The PDK used here is ASAP7 with modified .lib files: the timing, capacitance and power values were changed, while the .lef, .gds and wire RC files are unchanged. All results below are for the modified .lib, and differ from what the original PDK gives.

$ cat config.mk
export PLATFORM = asap7
export DESIGN_NAME = arb_req_queue
export DESIGN_NICKNAME = d
export VERILOG_FILES = /design/src/rtl/arb_pkg.sv /design/src/rtl/arb_client_fifo.sv /design/src/rtl/arb_req_queue.sv
export SDC_FILE = /design/constraint.sdc
export NUM_CORES = 1
export LEC_CHECK = 0
export BUFFER_PORTS_ARGS = -buffer_cell BUFx2_ASAP7_75t_R
export CORE_MARGIN = 1.2
export CORE_UTILIZATION = 54
export CORNER = TC
export DETAILED_ROUTE_END_ITERATION = 7
export PLACE_DENSITY = 0.72
export SKIP_CTS_REPAIR_TIMING = 1
export SLEW_MARGIN = 10
export SYNTH_ARGS = -nofsm -noshare
export SYNTH_HDL_FRONTEND = slang
export SYNTH_SLANG_ARGS = --single-unit
export TC_NLDM_LIB_FILES = /design/modified/asap7sc7p5t_AO_RVT_TT_nldm_211120.lib /design/modified/asap7sc7p5t_INVBUF_RVT_TT_nldm_220122.lib /design/modified/asap7sc7p5t_OA_RVT_TT_nldm_211120.lib /design/modified/asap7sc7p5t_SIMPLE_RVT_TT_nldm_211120.lib /design/modified/asap7sc7p5t_SEQ_RVT_TT_nldm_220123.lib
$ cat constraint.sdc
# times in ps, capacitances in fF
create_clock -name clk -period 1475 [get_ports clk]
set_input_delay 0 -clock clk [delete_from_list [all_inputs] [get_ports clk]]
set_output_delay 0 -clock clk [all_outputs]
set_load 5 [all_outputs]
$ cat src/rtl/arb_pkg.sv
// Shared constants, types and helpers for the arbiter request queue.
package arb_pkg;

  localparam int NUM_CLIENTS = 2;

  typedef logic client_id_t;

  // Ceiling log2, used to size FIFO pointers from DEPTH.
  function automatic int arb_clog2(input int depth);
    int r;
    r = 0;
    for (int i = 0; i < 32; i++) begin
      if ((1 << i) < depth) r = i + 1;
    end
    return r;
  endfunction

endpackage

$ cat src/rtl/arb_client_fifo.sv
// Per-client ring buffer. Reports occupancy, push_ready and the head entry;
// the caller only asserts pop when the FIFO is non-empty.
module arb_client_fifo
  import arb_pkg::*;
#(
  parameter int DATA_W = 8,
  parameter int DEPTH  = 4,
  localparam int PTR_W = arb_clog2(DEPTH)
) (
  input  logic              clk,
  input  logic              reset_n,
  input  logic              push_valid,
  input  logic [DATA_W-1:0] push_data,
  input  logic              pop,
  output logic              push_ready,
  output logic [PTR_W:0]    count,
  output logic [DATA_W-1:0] head
);

  localparam logic [PTR_W:0] FULL_CNT = (PTR_W + 1)'(DEPTH);

  logic [DATA_W-1:0] mem [DEPTH];
  logic [PTR_W-1:0]  wr_ptr;
  logic [PTR_W-1:0]  rd_ptr;
  logic              push_ok;

  // Readiness comes from the registered count only, so a same-cycle pop
  // never frees a slot for a same-cycle push.
  assign push_ready = (count < FULL_CNT);
  assign push_ok    = push_valid && push_ready;
  assign head       = mem[rd_ptr];

  always_ff @(posedge clk) begin
    if (push_ok) mem[wr_ptr] <= push_data;
  end

  always_ff @(posedge clk or negedge reset_n) begin
    if (!reset_n) begin
      wr_ptr <= '0;
      rd_ptr <= '0;
      count  <= '0;
    end else begin
      if (push_ok) wr_ptr <= wr_ptr + 1'b1;
      if (pop)     rd_ptr <= rd_ptr + 1'b1;
      case ({push_ok, pop})
        2'b10:   count <= count + 1'b1;
        2'b01:   count <= count - 1'b1;
        default: count <= count;
      endcase
    end
  end

endmodule

$ cat src/rtl/arb_req_queue.sv
// Two-client request front-end for the arbiter: buffers pushes, raises
// request from occupancy, pops on legal grant. Optional ARB_Q_STATS_EN adds counters.
module arb_req_queue
  import arb_pkg::*;
#(
  parameter int DATA_W = 8,
  parameter int DEPTH  = 4,
  parameter int CNT_W  = 16
) (
  input  logic              clk,
  input  logic              reset_n,
  input  logic [1:0]        push_valid,
  output logic [1:0]        push_ready,
  input  logic [DATA_W-1:0] push_data0,
  input  logic [DATA_W-1:0] push_data1,
  output logic [1:0]        request,
  input  logic [1:0]        grant,
  output logic              out_valid,
  output client_id_t        out_src,
  output logic [DATA_W-1:0] out_data,
  output logic              grant_err
`ifdef ARB_Q_STATS_EN
  ,
  output logic [CNT_W-1:0]  gnt_cnt0,
  output logic [CNT_W-1:0]  gnt_cnt1,
  output logic [CNT_W-1:0]  err_cnt
`endif
);

  localparam int PTR_W = arb_clog2(DEPTH);

  // Handshakes: a push on client i transfers at a rising edge when
  // push_valid[i] && push_ready[i]; out_valid is a one-cycle pulse with no
  // ready, so the consumer must take every pulse.

  logic [PTR_W:0]    count [NUM_CLIENTS];
  logic [DATA_W-1:0] head  [NUM_CLIENTS];
  logic [DATA_W-1:0] wdata [NUM_CLIENTS];
  logic [1:0]        nonempty;
  logic [1:0]        pop;
  logic              grant_illegal;

  assign wdata[0] = push_data0;
  assign wdata[1] = push_data1;

  for (genvar i = 0; i < NUM_CLIENTS; i++) begin : g_fifo
    arb_client_fifo #(
      .DATA_W (DATA_W),
      .DEPTH  (DEPTH)
    ) u_fifo (
      .clk        (clk),
      .reset_n    (reset_n),
      .push_valid (push_valid[i]),
      .push_data  (wdata[i]),
      .pop        (pop[i]),
      .push_ready (push_ready[i]),
      .count      (count[i]),
      .head       (head[i])
    );
  end

  // The entry being popped is withheld from request so the arbiter cannot
  // grant it again next cycle; grant is registered in the arbiter, so no loop.
  always_comb begin
    nonempty      = '0;
    pop           = '0;
    request       = '0;
    nonempty[0]   = (count[0] != '0);
    nonempty[1]   = (count[1] != '0);
    pop[0]        = grant[0] && !grant[1] && nonempty[0];
    pop[1]        = grant[1] && !grant[0] && nonempty[1];
    request[0]    = (count[0] - {{PTR_W{1'b0}}, pop[0]}) != '0;
    request[1]    = (count[1] - {{PTR_W{1'b0}}, pop[1]}) != '0;
    grant_illegal = (&grant) || (grant[0] && !nonempty[0])
                             || (grant[1] && !nonempty[1]);
  end

  always_ff @(posedge clk or negedge reset_n) begin
    if (!reset_n) begin
      out_valid <= 1'b0;
      out_src   <= 1'b0;
      out_data  <= '0;
      grant_err <= 1'b0;
    end else begin
      grant_err <= grant_illegal;
      out_valid <= |pop;
      if (|pop) begin
        out_src  <= client_id_t'(pop[1]);
        out_data <= pop[1] ? head[1] : head[0];
      end
    end
  end

`ifdef ARB_Q_STATS_EN
  function automatic logic [CNT_W-1:0] sat_inc(input logic [CNT_W-1:0] v);
    return (&v) ? v : v + 1'b1;
  endfunction

  always_ff @(posedge clk or negedge reset_n) begin
    if (!reset_n) begin
      gnt_cnt0 <= '0;
      gnt_cnt1 <= '0;
      err_cnt  <= '0;
    end else begin
      if (pop[0])        gnt_cnt0 <= sat_inc(gnt_cnt0);
      if (pop[1])        gnt_cnt1 <= sat_inc(gnt_cnt1);
      if (grant_illegal) err_cnt  <= sat_inc(err_cnt);
    end
  end
`endif

endmodule

$ cat asap7_excerpts/config.mk
# From asap7/config.mk (excerpt)
# The design's config.mk overrides what is set with ?=.
export DONT_USE_CELLS          = *x1p*_ASAP7* *xp*_ASAP7*
export DONT_USE_CELLS          += SDF* ICG*
export MIN_ROUTING_LAYER       ?= M2
export MIN_CLK_ROUTING_LAYER   ?= M4
export MAX_ROUTING_LAYER       ?= M7
$ cat asap7_excerpts/tech.lef
# From asap7/lef/asap7_tech_1x_201209.lef (excerpt)
LAYER M2
  TYPE ROUTING ;
  DIRECTION HORIZONTAL ;
  WIDTH 0.018 ;
  PITCH 0.045 0.036 ;
END M2
LAYER M3
  TYPE ROUTING ;
  DIRECTION VERTICAL ;
  PITCH 0.036 ;
  WIDTH 0.018 ;
END M3
LAYER M4
  TYPE ROUTING ;
  DIRECTION HORIZONTAL ;
  PITCH 0.048 ;
  WIDTH 0.024 ;
END M4
LAYER M5
  TYPE ROUTING ;
  DIRECTION VERTICAL ;
  PITCH 0.048 ;
  WIDTH 0.024 ;
END M5
LAYER M6
  TYPE ROUTING ;
  DIRECTION HORIZONTAL ;
  PITCH 0.064 ;
  WIDTH 0.032 ;
END M6
LAYER M7
  TYPE ROUTING ;
  DIRECTION VERTICAL ;
  PITCH 0.064 ;
  WIDTH 0.032 ;
  TYPE ROUTING ;
  DIRECTION VERTICAL ;
END M7
# From asap7/lef/asap7sc7p5t_28_R_1x_220121a.lef (excerpt)
SITE asap7sc7p5t
  CLASS CORE ;
  SIZE 0.054 BY 0.270 ;
END asap7sc7p5t
$ cat asap7_excerpts/setRC.tcl
# From asap7/setRC.tcl (excerpt)
# kohm/um and fF/um, for estimates until the routed wires are extracted.
set_layer_rc -layer M2 -resistance 4.62311E-02 -capacitance 1.84542E-01
set_layer_rc -layer M3 -resistance 3.63251E-02 -capacitance 1.53955E-01
set_layer_rc -layer M4 -resistance 2.03083E-02 -capacitance 1.89434E-01
set_layer_rc -layer M5 -resistance 1.93005E-02 -capacitance 1.71593E-01
set_layer_rc -layer M6 -resistance 1.18619E-02 -capacitance 1.76146E-01
set_layer_rc -layer M7 -resistance 1.25311E-02 -capacitance 1.47030E-01
set_wire_rc -signal -resistance 3.23151E-02 -capacitance 1.73323E-01
set_wire_rc -clock -resistance 5.13971E-02 -capacitance 1.44549E-01
$ cat asap7_excerpts/modified/cells.lib
/* modified .lib (not the original values) */
/* Excerpt of the modified library that the flow read. It holds, for a selection of cell families,
   the type with the most total area after synthesis (run 1). It also covers part of the worst setup
   path after synthesis (run 1). Some of that path's arcs have their delay table, with only the
   index points near the path's slews and loads. Of an arc's conditions, only those that set its
   delay on the path are kept. Further tables are examples, with their first few index points only.
   All files have the units and conditions of the first. Everything else is left out. */
/* /design/modified/asap7sc7p5t_AO_RVT_TT_nldm_211120.lib (modified) */
library (asap7sc7p5t_AO_RVT_TT_nldm_211120) {
  delay_model : table_lookup;
  capacitive_load_unit (1,ff);
  leakage_power_unit : "1pW";
  time_unit : "1ps";
  voltage_unit : "1V";
  nom_voltage : 0.7;
  lu_table_template (delay_template_7x7_x1) {
    variable_1 : input_net_transition;
    variable_2 : total_output_net_capacitance;
  }
  cell (AO21x1_ASAP7_75t_R) {
    area : 0.08748;
    leakage_power () {
      value : 57.0265;
    }
    pin (Y) {
      direction : output;
      function : "(A1 * A2) + (B)";
      max_capacitance : 46.08;
    }
    pin (A1) {
      direction : input;
      capacitance : 0.522663;
    }
    pin (A2) {
      direction : input;
      capacitance : 0.535819;
    }
    pin (B) {
      direction : input;
      capacitance : 0.536493;
    }
  }
  cell (AO222x2_ASAP7_75t_R) {
    area : 0.17496;
    pin (Y) {
      direction : output;
      function : "(A1 * A2) + (B1 * B2) + (C1 * C2)";
      max_capacitance : 92.16;
      timing () {
        related_pin : "A2";
        timing_sense : positive_unate;
        timing_type : combinational;
        when : "(A1 * B1 * !B2 * !C1 * !C2)";
        cell_rise (delay_template_7x7_x1) {
          index_1 ("5, 10");
          index_2 ("1.44, 2.88");
          values ( \
            "39.1934, 45.1573", \
            "40.9805, 46.928" \
          );
        }
      }
    }
    pin (A1) {
      direction : input;
      capacitance : 0.515081;
    }
    pin (A2) {
      direction : input;
      capacitance : 0.483786;
    }
    pin (B1) {
      direction : input;
      capacitance : 0.511734;
    }
    pin (B2) {
      direction : input;
      capacitance : 0.469103;
    }
    pin (C1) {
      direction : input;
      capacitance : 0.553795;
    }
    pin (C2) {
      direction : input;
      capacitance : 0.51304;
    }
  }
}
/* /design/modified/asap7sc7p5t_INVBUF_RVT_TT_nldm_220122.lib (modified) */
library (asap7sc7p5t_INVBUF_RVT_TT_nldm_211120) {
  lu_table_template (delay_template_7x7_x1) {
    variable_1 : input_net_transition;
    variable_2 : total_output_net_capacitance;
  }
  cell (BUFx2_ASAP7_75t_R) {
    area : 0.0729;
    leakage_power () {
      value : 54.5704;
    }
    pin (Y) {
      direction : output;
      function : "A";
      max_capacitance : 92.16;
    }
    pin (A) {
      direction : input;
      capacitance : 0.438109;
    }
  }
  cell (BUFx6f_ASAP7_75t_R) {
    area : 0.1458;
    pin (Y) {
      direction : output;
      function : "A";
      max_capacitance : 184.32;
      timing () {
        related_pin : "A";
        timing_sense : positive_unate;
        timing_type : combinational;
        cell_rise (delay_template_7x7_x1) {
          index_1 ("10, 20, 40");
          index_2 ("5.76, 11.52");
          values ( \
            "26.1826, 32.102", \
            "30.7638, 36.6586", \
            "37.7951, 43.7547" \
          );
        }
      }
    }
    pin (A) {
      direction : input;
      capacitance : 0.986353;
    }
  }
  cell (INVx1_ASAP7_75t_R) {
    area : 0.04374;
    leakage_power () {
      value : 23.0215;
    }
    pin (Y) {
      direction : output;
      function : "!A";
      max_capacitance : 46.08;
    }
    pin (A) {
      direction : input;
      capacitance : 0.495942;
    }
  }
  cell (INVx2_ASAP7_75t_R) {
    area : 0.05832;
    pin (Y) {
      direction : output;
      function : "!A";
      max_capacitance : 92.16;
      timing () {
        related_pin : "A";
        timing_sense : negative_unate;
        timing_type : combinational;
        cell_fall (delay_template_7x7_x1) {
          index_1 ("40, 80");
          index_2 ("1.44, 2.88, 5.76");
          values ( \
            "13.3558, 18.3112, 25.6854", \
            "17.4258, 24.2805, 34.5989" \
          );
        }
      }
    }
    pin (A) {
      direction : input;
      capacitance : 0.954248;
    }
  }
}
/* /design/modified/asap7sc7p5t_OA_RVT_TT_nldm_211120.lib (modified) */
library (asap7sc7p5t_OA_RVT_TT_nldm_211120) {
  lu_table_template (delay_template_7x7_x1) {
    variable_1 : input_net_transition;
    variable_2 : total_output_net_capacitance;
  }
  cell (OA21x2_ASAP7_75t_R) {
    area : 0.10206;
    leakage_power () {
      value : 72.907;
    }
    pin (Y) {
      direction : output;
      function : "(A1 * B) + (A2 * B)";
      max_capacitance : 92.16;
      timing () {
        related_pin : "A1";
        timing_sense : positive_unate;
        timing_type : combinational;
        cell_rise (delay_template_7x7_x1) {
          index_1 ("5, 10, 20");
          index_2 ("1.44, 2.88");
          values ( \
            "32.1834, 37.8104", \
            "34.5039, 40.1272", \
            "39.5548, 45.0926" \
          );
        }
      }
    }
    pin (A1) {
      direction : input;
      capacitance : 0.610152;
    }
    pin (A2) {
      direction : input;
      capacitance : 0.64338;
    }
    pin (B) {
      direction : input;
      capacitance : 0.629919;
    }
  }
}
/* /design/modified/asap7sc7p5t_SIMPLE_RVT_TT_nldm_211120.lib (modified) */
library (asap7sc7p5t_SIMPLE_RVT_TT_nldm_211120) {
  lu_table_template (delay_template_7x7_x1) {
    variable_1 : input_net_transition;
    variable_2 : total_output_net_capacitance;
  }
  power_lut_template (power_template_7x7_x1) {
    variable_1 : input_transition_time;
    variable_2 : total_output_net_capacitance;
  }
  cell (AND4x1_ASAP7_75t_R) {
    area : 0.10206;
    leakage_power () {
      value : 47.9065;
    }
    pin (Y) {
      direction : output;
      function : "(A * B * C * D)";
      max_capacitance : 46.08;
      timing () {
        related_pin : "D";
        timing_sense : positive_unate;
        timing_type : combinational;
        cell_rise (delay_template_7x7_x1) {
          index_1 ("10, 20, 40, 80");
          index_2 ("1.44, 2.88");
          values ( \
            "38.1226, 45.8017", \
            "39.8295, 47.5034", \
            "42.7507, 50.4515", \
            "47.1393, 55.0177" \
          );
        }
      }
    }
    pin (A) {
      direction : input;
      capacitance : 0.701652;
    }
    pin (B) {
      direction : input;
      capacitance : 0.651975;
    }
    pin (C) {
      direction : input;
      capacitance : 0.648179;
    }
    pin (D) {
      direction : input;
      capacitance : 0.669979;
    }
  }
  cell (FAx1_ASAP7_75t_R) {
    area : 0.20412;
    leakage_power () {
      value : 150.654;
    }
    pin (CON) {
      direction : output;
      function : "(!A * !B) + (!A * !CI) + (!B * !CI)";
      max_capacitance : 46.08;
      timing () {
        related_pin : "CI";
        timing_sense : negative_unate;
        timing_type : combinational;
        when : "(!A * B)";
        cell_rise (delay_template_7x7_x1) {
          index_1 ("5, 10, 20, 40");
          index_2 ("2.88, 5.76, 11.52");
          values ( \
            "36.4955, 59.5713, 105.563", \
            "38.0543, 61.3466, 107.36", \
            "41.2057, 64.4569, 110.453", \
            "47.9443, 71.0486, 117.119" \
          );
        }
      }
    }
    pin (SN) {
      direction : output;
      function : "(A * B * !CI) + (A * !B * CI) + (!A * B * CI) + (!A * !B * !CI)";
      max_capacitance : 46.08;
    }
    pin (A) {
      direction : input;
      capacitance : 1.58946;
    }
    pin (B) {
      direction : input;
      capacitance : 1.73714;
    }
    pin (CI) {
      direction : input;
      capacitance : 1.30018;
    }
  }
  cell (NAND2x1_ASAP7_75t_R) {
    area : 0.08748;
    leakage_power () {
      value : 56.566;
    }
    pin (Y) {
      direction : output;
      function : "(!A) + (!B)";
      max_capacitance : 46.08;
      internal_power () {
        related_pin : "B";
        rise_power (power_template_7x7_x1) {
          index_1 ("5, 10");
          index_2 ("0.72, 1.44");
          values ( \
            "0.157055, 0.163302", \
            "0.150876, 0.155771" \
          );
        }
      }
    }
    pin (A) {
      direction : input;
      capacitance : 0.960478;
    }
    pin (B) {
      direction : input;
      capacitance : 0.960621;
    }
  }
  cell (NAND2x2_ASAP7_75t_R) {
    area : 0.1458;
    pin (Y) {
      direction : output;
      function : "(!A) + (!B)";
      max_capacitance : 92.16;
      timing () {
        related_pin : "A";
        timing_sense : negative_unate;
        timing_type : combinational;
        cell_fall (delay_template_7x7_x1) {
          index_1 ("20, 40, 80");
          index_2 ("1.44, 2.88");
          values ( \
            "16.8384, 20.8549", \
            "20.9126, 25.8914", \
            "25.6971, 32.4797" \
          );
        }
      }
    }
    pin (A) {
      direction : input;
      capacitance : 1.86439;
    }
    pin (B) {
      direction : input;
      capacitance : 1.97833;
    }
  }
  cell (NOR2x1_ASAP7_75t_R) {
    area : 0.08748;
    leakage_power () {
      value : 30.3632;
    }
    pin (Y) {
      direction : output;
      function : "(!A * !B)";
      max_capacitance : 46.08;
      timing () {
        related_pin : "A";
        timing_sense : negative_unate;
        timing_type : combinational;
        cell_rise (delay_template_7x7_x1) {
          index_1 ("5, 10");
          index_2 ("0.72, 1.44");
          values ( \
            "14.2441, 18.55", \
            "16.5517, 20.8917" \
          );
        }
      }
    }
    pin (A) {
      direction : input;
      capacitance : 0.811102;
    }
    pin (B) {
      direction : input;
      capacitance : 0.823916;
    }
  }
  cell (OR2x2_ASAP7_75t_R) {
    area : 0.08748;
    pin (Y) {
      direction : output;
      function : "(A) + (B)";
      max_capacitance : 92.16;
      timing () {
        related_pin : "B";
        timing_sense : positive_unate;
        timing_type : combinational;
        cell_rise (delay_template_7x7_x1) {
          index_1 ("20, 40");
          index_2 ("1.44, 2.88, 5.76");
          values ( \
            "26.1428, 29.9796, 36.8906", \
            "32.4979, 36.4166, 43.3984" \
          );
        }
      }
    }
    pin (A) {
      direction : input;
      capacitance : 0.425642;
    }
    pin (B) {
      direction : input;
      capacitance : 0.437442;
    }
  }
  cell (OR5x1_ASAP7_75t_R) {
    area : 0.11664;
    leakage_power () {
      value : 49.1661;
    }
    pin (Y) {
      direction : output;
      function : "(A) + (B) + (C) + (D) + (E)";
      max_capacitance : 46.08;
    }
    pin (A) {
      direction : input;
      capacitance : 0.433995;
    }
    pin (B) {
      direction : input;
      capacitance : 0.39452;
    }
    pin (C) {
      direction : input;
      capacitance : 0.393125;
    }
    pin (D) {
      direction : input;
      capacitance : 0.393654;
    }
    pin (E) {
      direction : input;
      capacitance : 0.424993;
    }
  }
  cell (TIEHIx1_ASAP7_75t_R) {
    area : 0.04374;
    leakage_power () {
      value : 0.42088;
    }
    pin (H) {
      direction : output;
      function : "1";
    }
  }
  cell (XNOR2x1_ASAP7_75t_R) {
    area : 0.17496;
    pin (Y) {
      direction : output;
      function : "(A * B) + (!A * !B)";
      max_capacitance : 46.08;
      timing () {
        related_pin : "B";
        timing_sense : positive_unate;
        timing_type : combinational;
        when : "A";
        cell_rise (delay_template_7x7_x1) {
          index_1 ("10, 20, 40");
          index_2 ("0.72, 1.44");
          values ( \
            "26.049, 28.688", \
            "28.9926, 31.569", \
            "33.7332, 36.4227" \
          );
        }
      }
    }
    pin (A) {
      direction : input;
      capacitance : 1.53476;
    }
    pin (B) {
      direction : input;
      capacitance : 1.53151;
    }
  }
  cell (XNOR2x2_ASAP7_75t_R) {
    area : 0.16038;
    leakage_power () {
      value : 151.384;
    }
    pin (Y) {
      direction : output;
      function : "(A * B) + (!A * !B)";
      max_capacitance : 92.16;
      internal_power () {
        related_pin : "B";
        when : "!A";
        rise_power (power_template_7x7_x1) {
          index_1 ("5, 10");
          index_2 ("1.44, 2.88, 5.76");
          values ( \
            "0.523969, 0.532356, 0.540597", \
            "0.519733, 0.527772, 0.535712" \
          );
        }
      }
    }
    pin (A) {
      direction : input;
      capacitance : 0.982382;
    }
    pin (B) {
      direction : input;
      capacitance : 0.949751;
    }
  }
}
/* /design/modified/asap7sc7p5t_SEQ_RVT_TT_nldm_220123.lib (modified) */
library (asap7sc7p5t_SEQ_RVT_TT_nldm_220123) {
  lu_table_template (delay_template_7x7) {
    variable_1 : input_net_transition;
    variable_2 : total_output_net_capacitance;
  }
  power_lut_template (passive_power_template_7x1) {
    variable_1 : input_transition_time;
  }
  cell (DFFASRHQNx1_ASAP7_75t_R) {
    area : 0.37908;
    leakage_power () {
      value : 109.651;
    }
    pin (QN) {
      direction : output;
      function : "IQN";
      max_capacitance : 46.08;
      timing () {
        related_pin : "CLK";
        timing_sense : non_unate;
        timing_type : rising_edge;
        cell_rise (delay_template_7x7) {
          index_1 ("5, 10");
          index_2 ("0.72, 1.44");
          values ( \
            "60.0046, 66.0729", \
            "62.0225, 68.0889" \
          );
        }
      }
    }
    pin (CLK) {
      direction : input;
      capacitance : 0.472157;
      internal_power () {
        when : "(!D * !RESETN * !SETN * !QN)";
        rise_power (passive_power_template_7x1) {
          index_1 ("5, 10, 20");
          values ( \
            "0.229632, 0.227133, 0.222936" \
          );
        }
      }
    }
    pin (D) {
      direction : input;
      capacitance : 0.572913;
    }
    pin (RESETN) {
      direction : input;
      capacitance : 0.754586;
    }
    pin (SETN) {
      direction : input;
      capacitance : 1.10104;
    }
    ff (IQN,IQNN) {
      clear : "!SETN";
      clocked_on : "CLK";
      next_state : "!D";
      preset : "!RESETN";
    }
  }
}
# results with the modified .lib
# Cells and area after synthesis (run 1), for the excerpt's cell types
# synth_cell_usage
lib_cell,count,area_um2
DFFASRHQNx1,85,32.222
XNOR2x2,61,9.783
NAND2x1,104,9.098
OA21x2,89,9.083
AND4x1,60,6.124
BUFx2,76,5.540
AO21x1,44,3.849
INVx1,62,2.712
OR5x1,19,2.216
OR2x2,20,1.750
XNOR2x1,6,1.050
NOR2x1,7,0.612
BUFx6f,4,0.583
FAx1,2,0.408
NAND2x2,2,0.292
AO222x2,1,0.175
INVx2,2,0.117
TIEHIx1,1,0.044
types not in the excerpt (27),339,48.216
all cells,984,133.874

# Slew, load and delay along the worst setup path after synthesis (run 1)
# OpenSTA, ideal clock, no wires.
# synth_path_start
kind,register to register
launch_clk_at_ps,0.0
# synth_path_arcs
lib_cell,arc,edges,input_slew_ps,fanout,load_fF,cell_delay_ps
DFFASRHQNx1,CLK -> QN,rise -> rise,0.0,1,0.99,60.2
BUFx6f,A -> Y,rise -> rise,25.5,9,5.77,32.7
AND4x2,C -> Y,rise -> rise,18.3,6,5.41,54.4
NAND2x2,A -> Y,rise -> fall,37.7,2,1.35,20.2
OR5x1,E -> Y,fall -> fall,20.4,1,0.99,57.2
BUFx6f,A -> Y,fall -> fall,20.7,8,7.77,34.8
NAND3x2,B -> Y,fall -> rise,19.0,5,3.04,33.4
INVx2,A -> Y,rise -> fall,55.7,2,1.41,14.8
BUFx6f,A -> Y,fall -> fall,16.8,10,7.38,32.6
BUFx3,A -> Y,fall -> fall,18.3,10,7.30,40.4
BUFx3,A -> Y,fall -> fall,29.0,10,6.34,43.8
BUFx6f,A -> Y,fall -> fall,26.6,10,7.07,36.6
FAx1,CI -> CON,fall -> rise,18.3,6,3.24,43.6
AND4x1,D -> Y,rise -> rise,76.7,3,1.88,49.2
AND4x1,D -> Y,rise -> rise,28.0,3,2.05,44.2
OR2x2,B -> Y,rise -> rise,29.2,1,0.48,26.5
AO222x2,A2 -> Y,rise -> rise,8.9,2,1.10,39.2
OR3x1,B -> Y,rise -> rise,19.4,1,0.65,20.6
AND4x2,C -> Y,rise -> rise,10.9,1,1.52,40.6
XNOR2x1,B -> Y,rise -> rise,18.9,1,0.57,28.1
# synth_capture
arrival_ps,753.1
t_required_ps,1442.7
setup_slack_ps,689.5

# results with the modified .lib
==> results of run 1 <==
## path summary, 6_finish.rpt
path                                                        start                                     end
max                        g_fifo[0].u_fifo.count[24]$_DFFE_PN0P_  g_fifo[0].u_fifo.count[30]$_DFFE_PN0P_
min                                                       reset_n                     out_valid$_DFF_PN0_
max reg2reg                g_fifo[0].u_fifo.count[24]$_DFFE_PN0P_  g_fifo[0].u_fifo.count[30]$_DFFE_PN0P_
min reg2reg                                   out_src$_DFFE_PN0P_                     out_src$_DFFE_PN0P_
max in group asynchronous                                 reset_n  g_fifo[0].u_fifo.count[19]$_DFFE_PN0P_
min in group clk                                         grant[0]  g_fifo[0].u_fifo.rd_ptr[1]$_DFFE_PN0P_
## cell families after synthesis
| logic type | share of synthesized area |
|---|---|
| compound gates | 0.179 |
| simple gates | 0.276 |
| buf+inv | 0.0810 |
| flops | 0.380 |
| xor+xnor | 0.0809 |
| other cells | 0.000327 |
| fa+ha+maj | 0.00305 |
## state kept, by name, summed over array words and instances (netlist names)
| name | count |
|---|---|
| g_fifo.u_fifo.rd_ptr | 4 |
| g_fifo.u_fifo.wr_ptr | 4 |
| grant_err | 1 |
| out_src | 1 |
| out_valid | 1 |
| g_fifo.u_fifo.mem | 64 |
| out_data | 8 |
| g_fifo.u_fifo.count | 66 |
## area by class of cell
class	instances	area, sq um
Clock inverter	14	4.99
Multi-Input combinational cell	670	72.1
Tap cell	114	3.32
Fill cell	1237	90.0
Tie cell	85	3.72
Inverter	64	2.83
Sequential cell	149	50.9
Timing Repair Buffer	130	9.70
Clock buffer	18	3.47
## power by group through the flow
stage	registers, uW	logic, uW	clock network (uW)
3_3_place_gp	143	105	0
5_1_grt	141	114	117
4_1_cts	139	106	113
2_1_floorplan	122	116	0
6_report	140	109	112
3_5_place_dp	143	105	0
## metrics by stage
step | power, uW | util | instances | cell area [sq um] | hold slack, ps
global route | 372 | 0.627 | 1244 | 151 | 8.15
floorplan | 238 | - | 1068 | 138 | -24.8
CTS | 359 | 0.599 | 1153 | 144 | -76.2
global placement | 248 | 0.564 | 1121 | 136 | 53.4
finish | 361 | 0.627 | 1244 | 151 | 1.80
detailed placement | 248 | 0.564 | 1121 | 136 | 53.7
## synthesized netlist by cell type, drive strengths merged (3+ instances only)
| master | number |
|---|---|
| NAND2 | 106 |
| BUF | 100 |
| OA21 | 89 |
| DFFASRHQN | 85 |
| XNOR2 | 67 |
| AND4 | 64 |
| DFFHQN | 64 |
| INV | 64 |
| AND2 | 57 |
| AND3 | 56 |
| AO21 | 44 |
| OA211 | 32 |
| OR3 | 24 |
| OR2 | 20 |
| OR5 | 19 |
| OR4 | 17 |
| AND5 | 12 |
| AOI21 | 11 |
| OAI21 | 10 |
| AO221 | 9 |
| NOR2 | 7 |
| NAND3 | 4 |
| AO31 | 3 |
| AOI211 | 3 |
| AOI22 | 3 |
| OA31 | 3 |
## routing by layer
| metal | share of wire | up-vias |
|---|---|---|
| M7 | 0 | - |
| M4 | 0.088 | 36 |
| M6 | 0 | 0 |
| M1 | - | 3589 |
| M5 | 0.014 | 0 |
| M2 | 0.39 | 5316 |
| M3 | 0.51 | 539 |
## worst min-delay path: cells and delay by family
family,cells,cell delay (ps)
buf+inv,6,165
==> flow_summary.yaml, run 1 <==
synthesis:
  ys_types: 45
  syn_area_sq_um: 134
  synth_seq_cells: 149
  synth_flop_cell: "DFFASRHQNx1"
  seq_area_frac_synth: 0.380
  synthArstFlopShare: 0.570
  synth_cells: 984
  yosysWarningCount: 1
  yosysTopAreaCellShare: 0.241
  synth.avg_cell_area_sq_um: 0.136
  synth_top_area_cell: "DFFASRHQNx1"
  ys_top_cells_by_area: "DFFASRHQNx1, DFFHQNx1, XNOR2x2"
setup_path:
  arrival_ps: 1062
  crit_type: "flip-flop to flip-flop"
  cp_top_family: "simple AND/OR/NAND/NOR gates"
  worstPathCellList: "AND4x2 > AND4x1 > NAND3x1 > NAND3x2 > INVx2 > FAx1 > AND4x1 > AND4x1 > AO31x2 > AO21x1 > OR4x1 > AND4x1 > XNOR2x2"
  cp-start-kind: "flip-flop"
  reg2reg_slack_ps: 505
  cp.required_ps: 1567
  max_stage_delay_ps: 148
  path_buf_inv: 1
  worst-path-stages: 13
  end_kind: "flip-flop"
  crit_path_max_fanout: 38
  crit_slowest_cell: "NAND3x2"
  path_common_cell: "AND4x1"
  rr_worst_depth: 13
timing:
  finalHoldViolations: 0
  rsz0062_at_grt: "false"
  fin_tns_setup_ps: 0
  finalCriticalPeriod_ps: 970
  drv_slew: 0
  worst_slack_ps: 505
  clock.fmax_mhz: 1030
  setup_violations: 0
  maxSlewHeadroom: 0.198
  fin_skew_ps: 10.2
  period_share: 0.657
  tightest_slew_ps: 257
place:
  pre_cts_slack_ps: 531
  hpwlAfterDp_microns: 1750
  globalplace.congestion: 0.611
  io_buffers: 36
grt:
  grtUsagem4: 0.0239
  grt-busiest-layer: "M2"
  grt_max_degree: 86
  grt.overflow.total: 0
  grt_usage: 0.0958
  grt_pass1_vias: 8061
  m2_usage: 0.234
  grtUsagem3: 0.192
  grt_pass1_wl_microns: 4090
drt:
  routed-wl-m4_microns: 233
  via_per_inst: 7.62
  drt_pre_antenna_iters: 4
  post-route-drc-count: 0
  post_drt_wl_per_cell_microns: 2.12
  drtIter0Drc: 276
  m3_length_microns: 1340
  wl_m2_microns: 1030
  vias: 9480
  drtAntennaViolNets: 0
  routed_wl_microns: 2640
clocking:
  clk_pin_slew_ps: 27
  cts_tree: "built"
  htree_levels: 4
  cts.sinks: 149
  root_buffer: "BUFx4"
  cts_buffers: 17
  clk-insertion-delay-late_ps: 120
  clk_path_buf_depth: 2
cells_and_area:
  layout_common_cells: "BUFx2, NAND2x1, OA21x2"
  drive_gt1_frac: 0.392
  diodes: 0
  area_delta_synth_final_pct: 12.8
  final_common_cell: "BUFx2"
  final_nets: 1141
power:
  power_switching_uw: 138
  power.internal_uw: 222
  p_leak_uw: 0.0606
  swShare: 0.383
  combPwrFrac: 0.302
  pwr-share-seq: 0.387
  clkPwrFrac: 0.311
  power_density_nw_per_um2: 2390
  ir_worst_vdd_uv: 927
die:
  row_count: 57
  die_w_microns: 18.1
  io_pins: 37
  start_util: 0.555
  die_area_sq_um: 329
  coreArea_sq_um: 241
  die_h_microns: 18.1
min_path:
  min_path_type: "input port to asynchronous set/reset pin"
job:
  maxCapViolCount: 0
run_status:
  status: "completed"
(Power assumes the default switching activity.)
==> run 2: changes to the inputs <==
==> constraint.sdc (replaced) <==
# times in ps, capacitances in fF
create_clock -name clk -period 910 [get_ports clk]
set_input_delay 0 -clock clk [delete_from_list [all_inputs] [get_ports clk]]
set_output_delay 0 -clock clk [all_outputs]
set_load 5 [all_outputs]
# results with the modified .lib
==> run 2 against run 1 <==
  * Global-route usage is 0.12 points lower
  * Core utilization is 0.29 points lower
  * Critical path depth is 2 lower
  * First-iteration DRC count is 11% lower
  * Critical path type unchanged
==> flow_summary.yaml, run 2 (synthesis gave the netlist of run 1 again) <==
setup_path:
  cp.required_ps: 999
  end_kind: "flip-flop"
  crit_type: "flip-flop to flip-flop"
  crit_path_max_fanout: 23
  cp-start-kind: "flip-flop"
  arrival_ps: 890
clocking:
  cts.sinks: 149
  clk-insertion-delay-late_ps: 118
  htree_levels: 4
  root_buffer: "BUFx4"
  clk_path_buf_depth: 2
  cts_buffers: 17
  cts_tree: "built"
  clk_pin_slew_ps: 25
grt:
  grt.overflow.total: 0
  grt_pass1_vias: 7994
  grt_max_degree: 86
  grt_pass1_wl_microns: 4070
  grt_usage: 0.0946
drt:
  via_per_inst: 7.70
  drt_pre_antenna_iters: 6
  m3_length_microns: 1320
  wl_m2_microns: 1030
  vias: 9590
  post-route-drc-count: 0
  routed-wl-m4_microns: 261
  post_drt_wl_per_cell_microns: 2.12
  drtAntennaViolNets: 0
  drtIter0Drc: 246
  top_layer: "M5"
  routed_wl_microns: 2640
timing:
  clock.fmax_mhz: 1250
  finalCriticalPeriod_ps: 800
  tightest_slew_ps: 205
  setup_violations: 0
  period_share: 0.879
  finalHoldViolations: 0
  rsz0062_at_grt: "false"
  fin_tns_setup_ps: 0
  fin_skew_ps: 9.76
  maxSlewHeadroom: 0.361
  drv_slew: 0
die:
  io_pins: 37
  die_w_microns: 18.1
  start_util: 0.555
  die_h_microns: 18.1
  row_count: 57
  coreArea_sq_um: 241
  die_area_sq_um: 329
cells_and_area:
  reg_top3: "g_fifo.u_fifo.count x66, g_fifo.u_fifo.mem x64, out_data x8"
  layout_common_cells: "BUFx2, NAND2x1, OA21x2"
  largest-register: "g_fifo.u_fifo.count"
  largest_register_ffs: 66
  n_fill_cell: 1206
  final_common_cell: "BUFx2"
  final_nets: 1143
  area_delta_synth_final_pct: 12.3
  drive_gt1_frac: 0.393
  final_cell_area_sq_um: 150
  diodes: 0
power:
  ir_worst_vdd_uv: 1840
  power_uw: 579
  power_density_nw_per_um2: 3850
  p_leak_uw: 0.0606
job:
  maxCapViolCount: 0
place:
  io_buffers: 36
  placed_cell_area_sq_um: 136
  globalplace.congestion: 0.585
  hpwlAfterDp_microns: 1740
run_status:
  status: "completed"
min_path:
  min_path_type: "input port to flip-flop"
==> run 2: cell types whose count changed in the layout (fill, tap and decap cells not counted), sizes merged <==
cell and change:
CKINVDC -3, INV +3, BUF +2
==> run 2: layout make-up <==
class | count | area [sq um] | area share
tie | 85 | 3.72 | 0.0247
clock buffer | 18 | 3.46 | 0.0230
clock inverter | 14 | 4.10 | 0.0273
timing repair buffer | 132 | 9.90 | 0.0659
sequential | 149 | 50.9 | 0.339
multi-input combinational | 670 | 72.1 | 0.480
inverter | 64 | 2.83 | 0.0188
tap | 114 | 3.32 | 0.0221
==> run 2: report_power, final <==
| part | total [uW] | leakage [uW] | switching (uW) | internal [uW] |
|---|---|---|---|---|
| Clock | 176 | 0.00331 | 93.1 | 82.6 |
| Combinational | 177 | 0.0458 | 83.8 | 92.9 |
| Sequential | 227 | 0.0115 | 43.9 | 183 |
| Total | 579 | 0.0606 | 221 | 358 |
==> run 2: layer usage <==
metal  global-route usage  vias up
M7                      0        -
M6                      0        0
M5                 0.0156        0
M4                 0.0268       38
M3                  0.186      632
M2                  0.234     5325
M1                      -     3595
==> run 2: worst paths after layout <==
check	start	endpoint	slack (ps)	cells after the start
worst max-delay path	g_fifo[0].u_fifo.count[26]$_DFFE_PN0P_	g_fifo[0].u_fifo.count[32]$_DFFE_PN0P_	110	11
worst min-delay path	push_data0[5]	g_fifo[0].u_fifo.mem[3][5]$_DFFE_PP_	8	5
worst max register to register	g_fifo[0].u_fifo.count[26]$_DFFE_PN0P_	g_fifo[0].u_fifo.count[32]$_DFFE_PN0P_	110	11
worst min register to register	out_src$_DFFE_PN0P_	out_src$_DFFE_PN0P_	73	1
max in group asynchronous	reset_n	g_fifo[0].u_fifo.count[18]$_DFFE_PN0P_	833	6
min in group asynchronous	reset_n	g_fifo[0].u_fifo.count[0]$_DFFE_PN0P_	8	6
==> run 2: critical path, cell delays in order, from the launching register on <==
cell and delay (ps):
DFFASRHQNx1 107, AND4x2 68, AND4x1 52, NAND3x1 80, NAND3x2 78, INVx2 50
BUFx3 75, OR5x1 68, AO22x1 48, AO21x1 48, OA211x2 62, XNOR2x1 19
==> run 2: stage by stage <==
| stage | hold WS, ps | setup WS (ps) | instances | util |
|---|---|---|---|---|
| 6_report | 8.02 | 110 | 1246 | 0.624 |
| 3_5_place_dp | 53.1 | 139 | 1125 | 0.565 |
| 3_3_place_gp | 53.8 | 150 | 1125 | 0.565 |
| 2_1_floorplan | -24.8 | 125 | 1068 | - |
| 4_1_cts | -76.1 | 134 | 1157 | 0.596 |
| 5_1_grt | 0.704 | 101 | 1246 | 0.624 |
==> run 3: changes to the inputs <==
--- a/config.mk
+++ b/config.mk
@@ -6,7 +6,6 @@
 export NUM_CORES = 1
 export LEC_CHECK = 0
 export BUFFER_PORTS_ARGS = -buffer_cell BUFx2_ASAP7_75t_R
-export CORE_MARGIN = 1.2
 export CORE_UTILIZATION = 54
 export CORNER = TC
 export DETAILED_ROUTE_END_ITERATION = 7
==> constraint.sdc (replaced) <==
# times in ps, capacitances in fF
create_clock -name clk -period 1035 [get_ports clk]
set_input_delay 0 -clock clk [delete_from_list [all_inputs] [get_ports clk]]
set_output_delay 0 -clock clk [all_outputs]
set_load 5 [all_outputs]
# results with the modified .lib
==> run 3 against run 2 <==
  * Maximum frequency is 4.8% lower
  * Worst setup slack better by 85 ps
  * Highest routed layer unchanged
  * The run now ends with negative hold slack unresolved
  * Critical path type unchanged
  * First-iteration DRC count is 9.8% higher
  * Largest power group unchanged
  * Sequential share of layout area is 0.10 points lower
  * Sequential power is 12% lower
  * Critical path depth is 2 higher
==> flow_summary.yaml, run 3 (synthesis gave the netlist of run 1 again) <==
die:
  die_h_microns: 17.7
  coreArea_sq_um: 246
  start_util: 0.544
  die_area_sq_um: 315
  row_count: 58
  io_pins: 37
  die_w_microns: 17.7
drt:
  post_drt_wl_per_cell_microns: 2.12
  via_per_inst: 7.65
  drtAntennaViolNets: 0
  drt_pre_antenna_iters: 5
  drtIter0Drc: 270
  vias: 9536
  post-route-drc-count: 0
  routed_wl_microns: 2640
run_status:
  status: "finished, violations left"
  violations: "negative hold slack"
setup_path:
  crit_type: "flip-flop to flip-flop"
  cp.required_ps: 1128
  end_kind: "flip-flop"
  cp-start-kind: "flip-flop"
  arrival_ps: 934
  crit_path_max_fanout: 27
grt:
  grt_pass1_wl_microns: 4030
  grt_max_degree: 46
  grt.overflow.total: 0
  grt_pass1_vias: 7859
  grt_usage: 0.0968
cells_and_area:
  final_nets: 1142
  final_common_cell: "BUFx2"
  reg_top3: "g_fifo.u_fifo.count x66, g_fifo.u_fifo.mem x64, out_data x8"
  diodes: 0
  largest_register_ffs: 66
  n_fill_cell: 1291
  drive_gt1_frac: 0.393
  layout_common_cells: "BUFx2, NAND2x1, OA21x2"
  final_cell_area_sq_um: 151
  area_delta_synth_final_pct: 12.6
  largest-register: "g_fifo.u_fifo.count"
timing:
  fin_tns_setup_ps: 0
  setup_violations: 0
  drv_slew: 0
  rsz0062_at_grt: "false"
  fin_skew_ps: 10.2
  holdWs_ps: -0.245
  maxSlewHeadroom: 0.338
  period_share: 0.812
  clock.fmax_mhz: 1190
  tightest_slew_ps: 212
  finalCriticalPeriod_ps: 841
  finalHoldViolations: 1
power:
  ir_worst_vdd_uv: 1390
  power_density_nw_per_um2: 3400
  p_leak_uw: 0.0605
min_path:
  min_path_type: "input port to flip-flop"
clocking:
  clk-insertion-delay-late_ps: 120
  htree_levels: 4
  root_buffer: "BUFx4"
  cts_tree: "built"
  clk_pin_slew_ps: 26
  clk_path_buf_depth: 2
  cts_buffers: 17
  cts.sinks: 149
job:
  maxCapViolCount: 0
place:
  placed_cell_area_sq_um: 136
  globalplace.congestion: 0.616
  io_buffers: 36
  hpwlAfterDp_microns: 1760
-- run 3: critical path, cell delays in order (launching register included) --
cell	delay [ps]
DFFASRHQNx1	106
AND4x2	51
AND5x1	43
NAND3x2	55
NAND2x2	66
INVx2	87
FAx1	71
OR5x1	65
AO21x1	38
OA211x2	61
OR3x1	47
OA21x2	40
OA21x2	42
XNOR2x2	38
-- run 3: area by class of cell --
cell class	count	area, sq um	area share
Multi-Input combinational cell	670	72.1	0.478
Sequential cell	149	50.9	0.338
Timing Repair Buffer	131	9.71	0.0644
Clock inverter	15	4.77	0.0316
Tie cell	85	3.72	0.0247
Tap cell	116	3.38	0.0224
Clock buffer	17	3.37	0.0223
Inverter	64	2.83	0.0188
-- run 3: per-stage QoR --
step | worst slack (ps) | hold WS [ps] | cells | total power (uW) | utilization
floorplan | 250 | -24.8 | 1068 | 339 | -
global placement | 225 | 40.3 | 1125 | 353 | 0.553
detailed placement | 218 | 40.4 | 1125 | 354 | 0.553
CTS | 212 | -87.0 | 1157 | 509 | 0.586
global route | 175 | -0.0853 | 1247 | 529 | 0.613
finish | 194 | -0.245 | 1247 | 512 | 0.613
-- run 3: layer usage --
| metal | track usage | vias up | wire length (microns) | share of wire |
|---|---|---|---|---|
| M3 | 0.187 | 593 | 1300 | 0.49 |
| M6 | 0 | 0 | 0 | 0 |
| M4 | 0.0239 | 44 | 264 | 0.10 |
| M1 | - | 3593 | - | - |
| M5 | 0.0191 | 0 | 36 | 0.014 |
| M2 | 0.245 | 5306 | 1030 | 0.39 |
| M7 | 0 | - | 0 | 0 |
-- run 3: worst paths after layout --
kind | startpoint | to | slack (ps) | depth (start not counted)
hold / removal | grant[1] | grant_err$_DFF_PN0_ | -0.2 | 6
setup / recovery | g_fifo[1].u_fifo.count[6]$_DFFE_PN0P_ | g_fifo[1].u_fifo.count[22]$_DFFE_PN0P_ | 194 | 13
hold reg to reg | out_src$_DFFE_PN0P_ | out_src$_DFFE_PN0P_ | 72 | 1
setup reg to reg | g_fifo[1].u_fifo.count[6]$_DFFE_PN0P_ | g_fifo[1].u_fifo.count[22]$_DFFE_PN0P_ | 194 | 13
min in group asynchronous | reset_n | g_fifo[1].u_fifo.count[9]$_DFFE_PN0P_ | 6 | 5
max in group asynchronous | reset_n | g_fifo[0].u_fifo.count[32]$_DFFE_PN0P_ | 980 | 6
-- run 3: power by group --
part | internal [uW] | total (uW) | leakage, uW | switching (uW)
Combinational | 81.5 | 155 | 0.0456 | 73.2
Sequential | 161 | 199 | 0.0115 | 38.1
Clock | 72.9 | 158 | 0.00342 | 85.3
Total | 315 | 512 | 0.0605 | 197
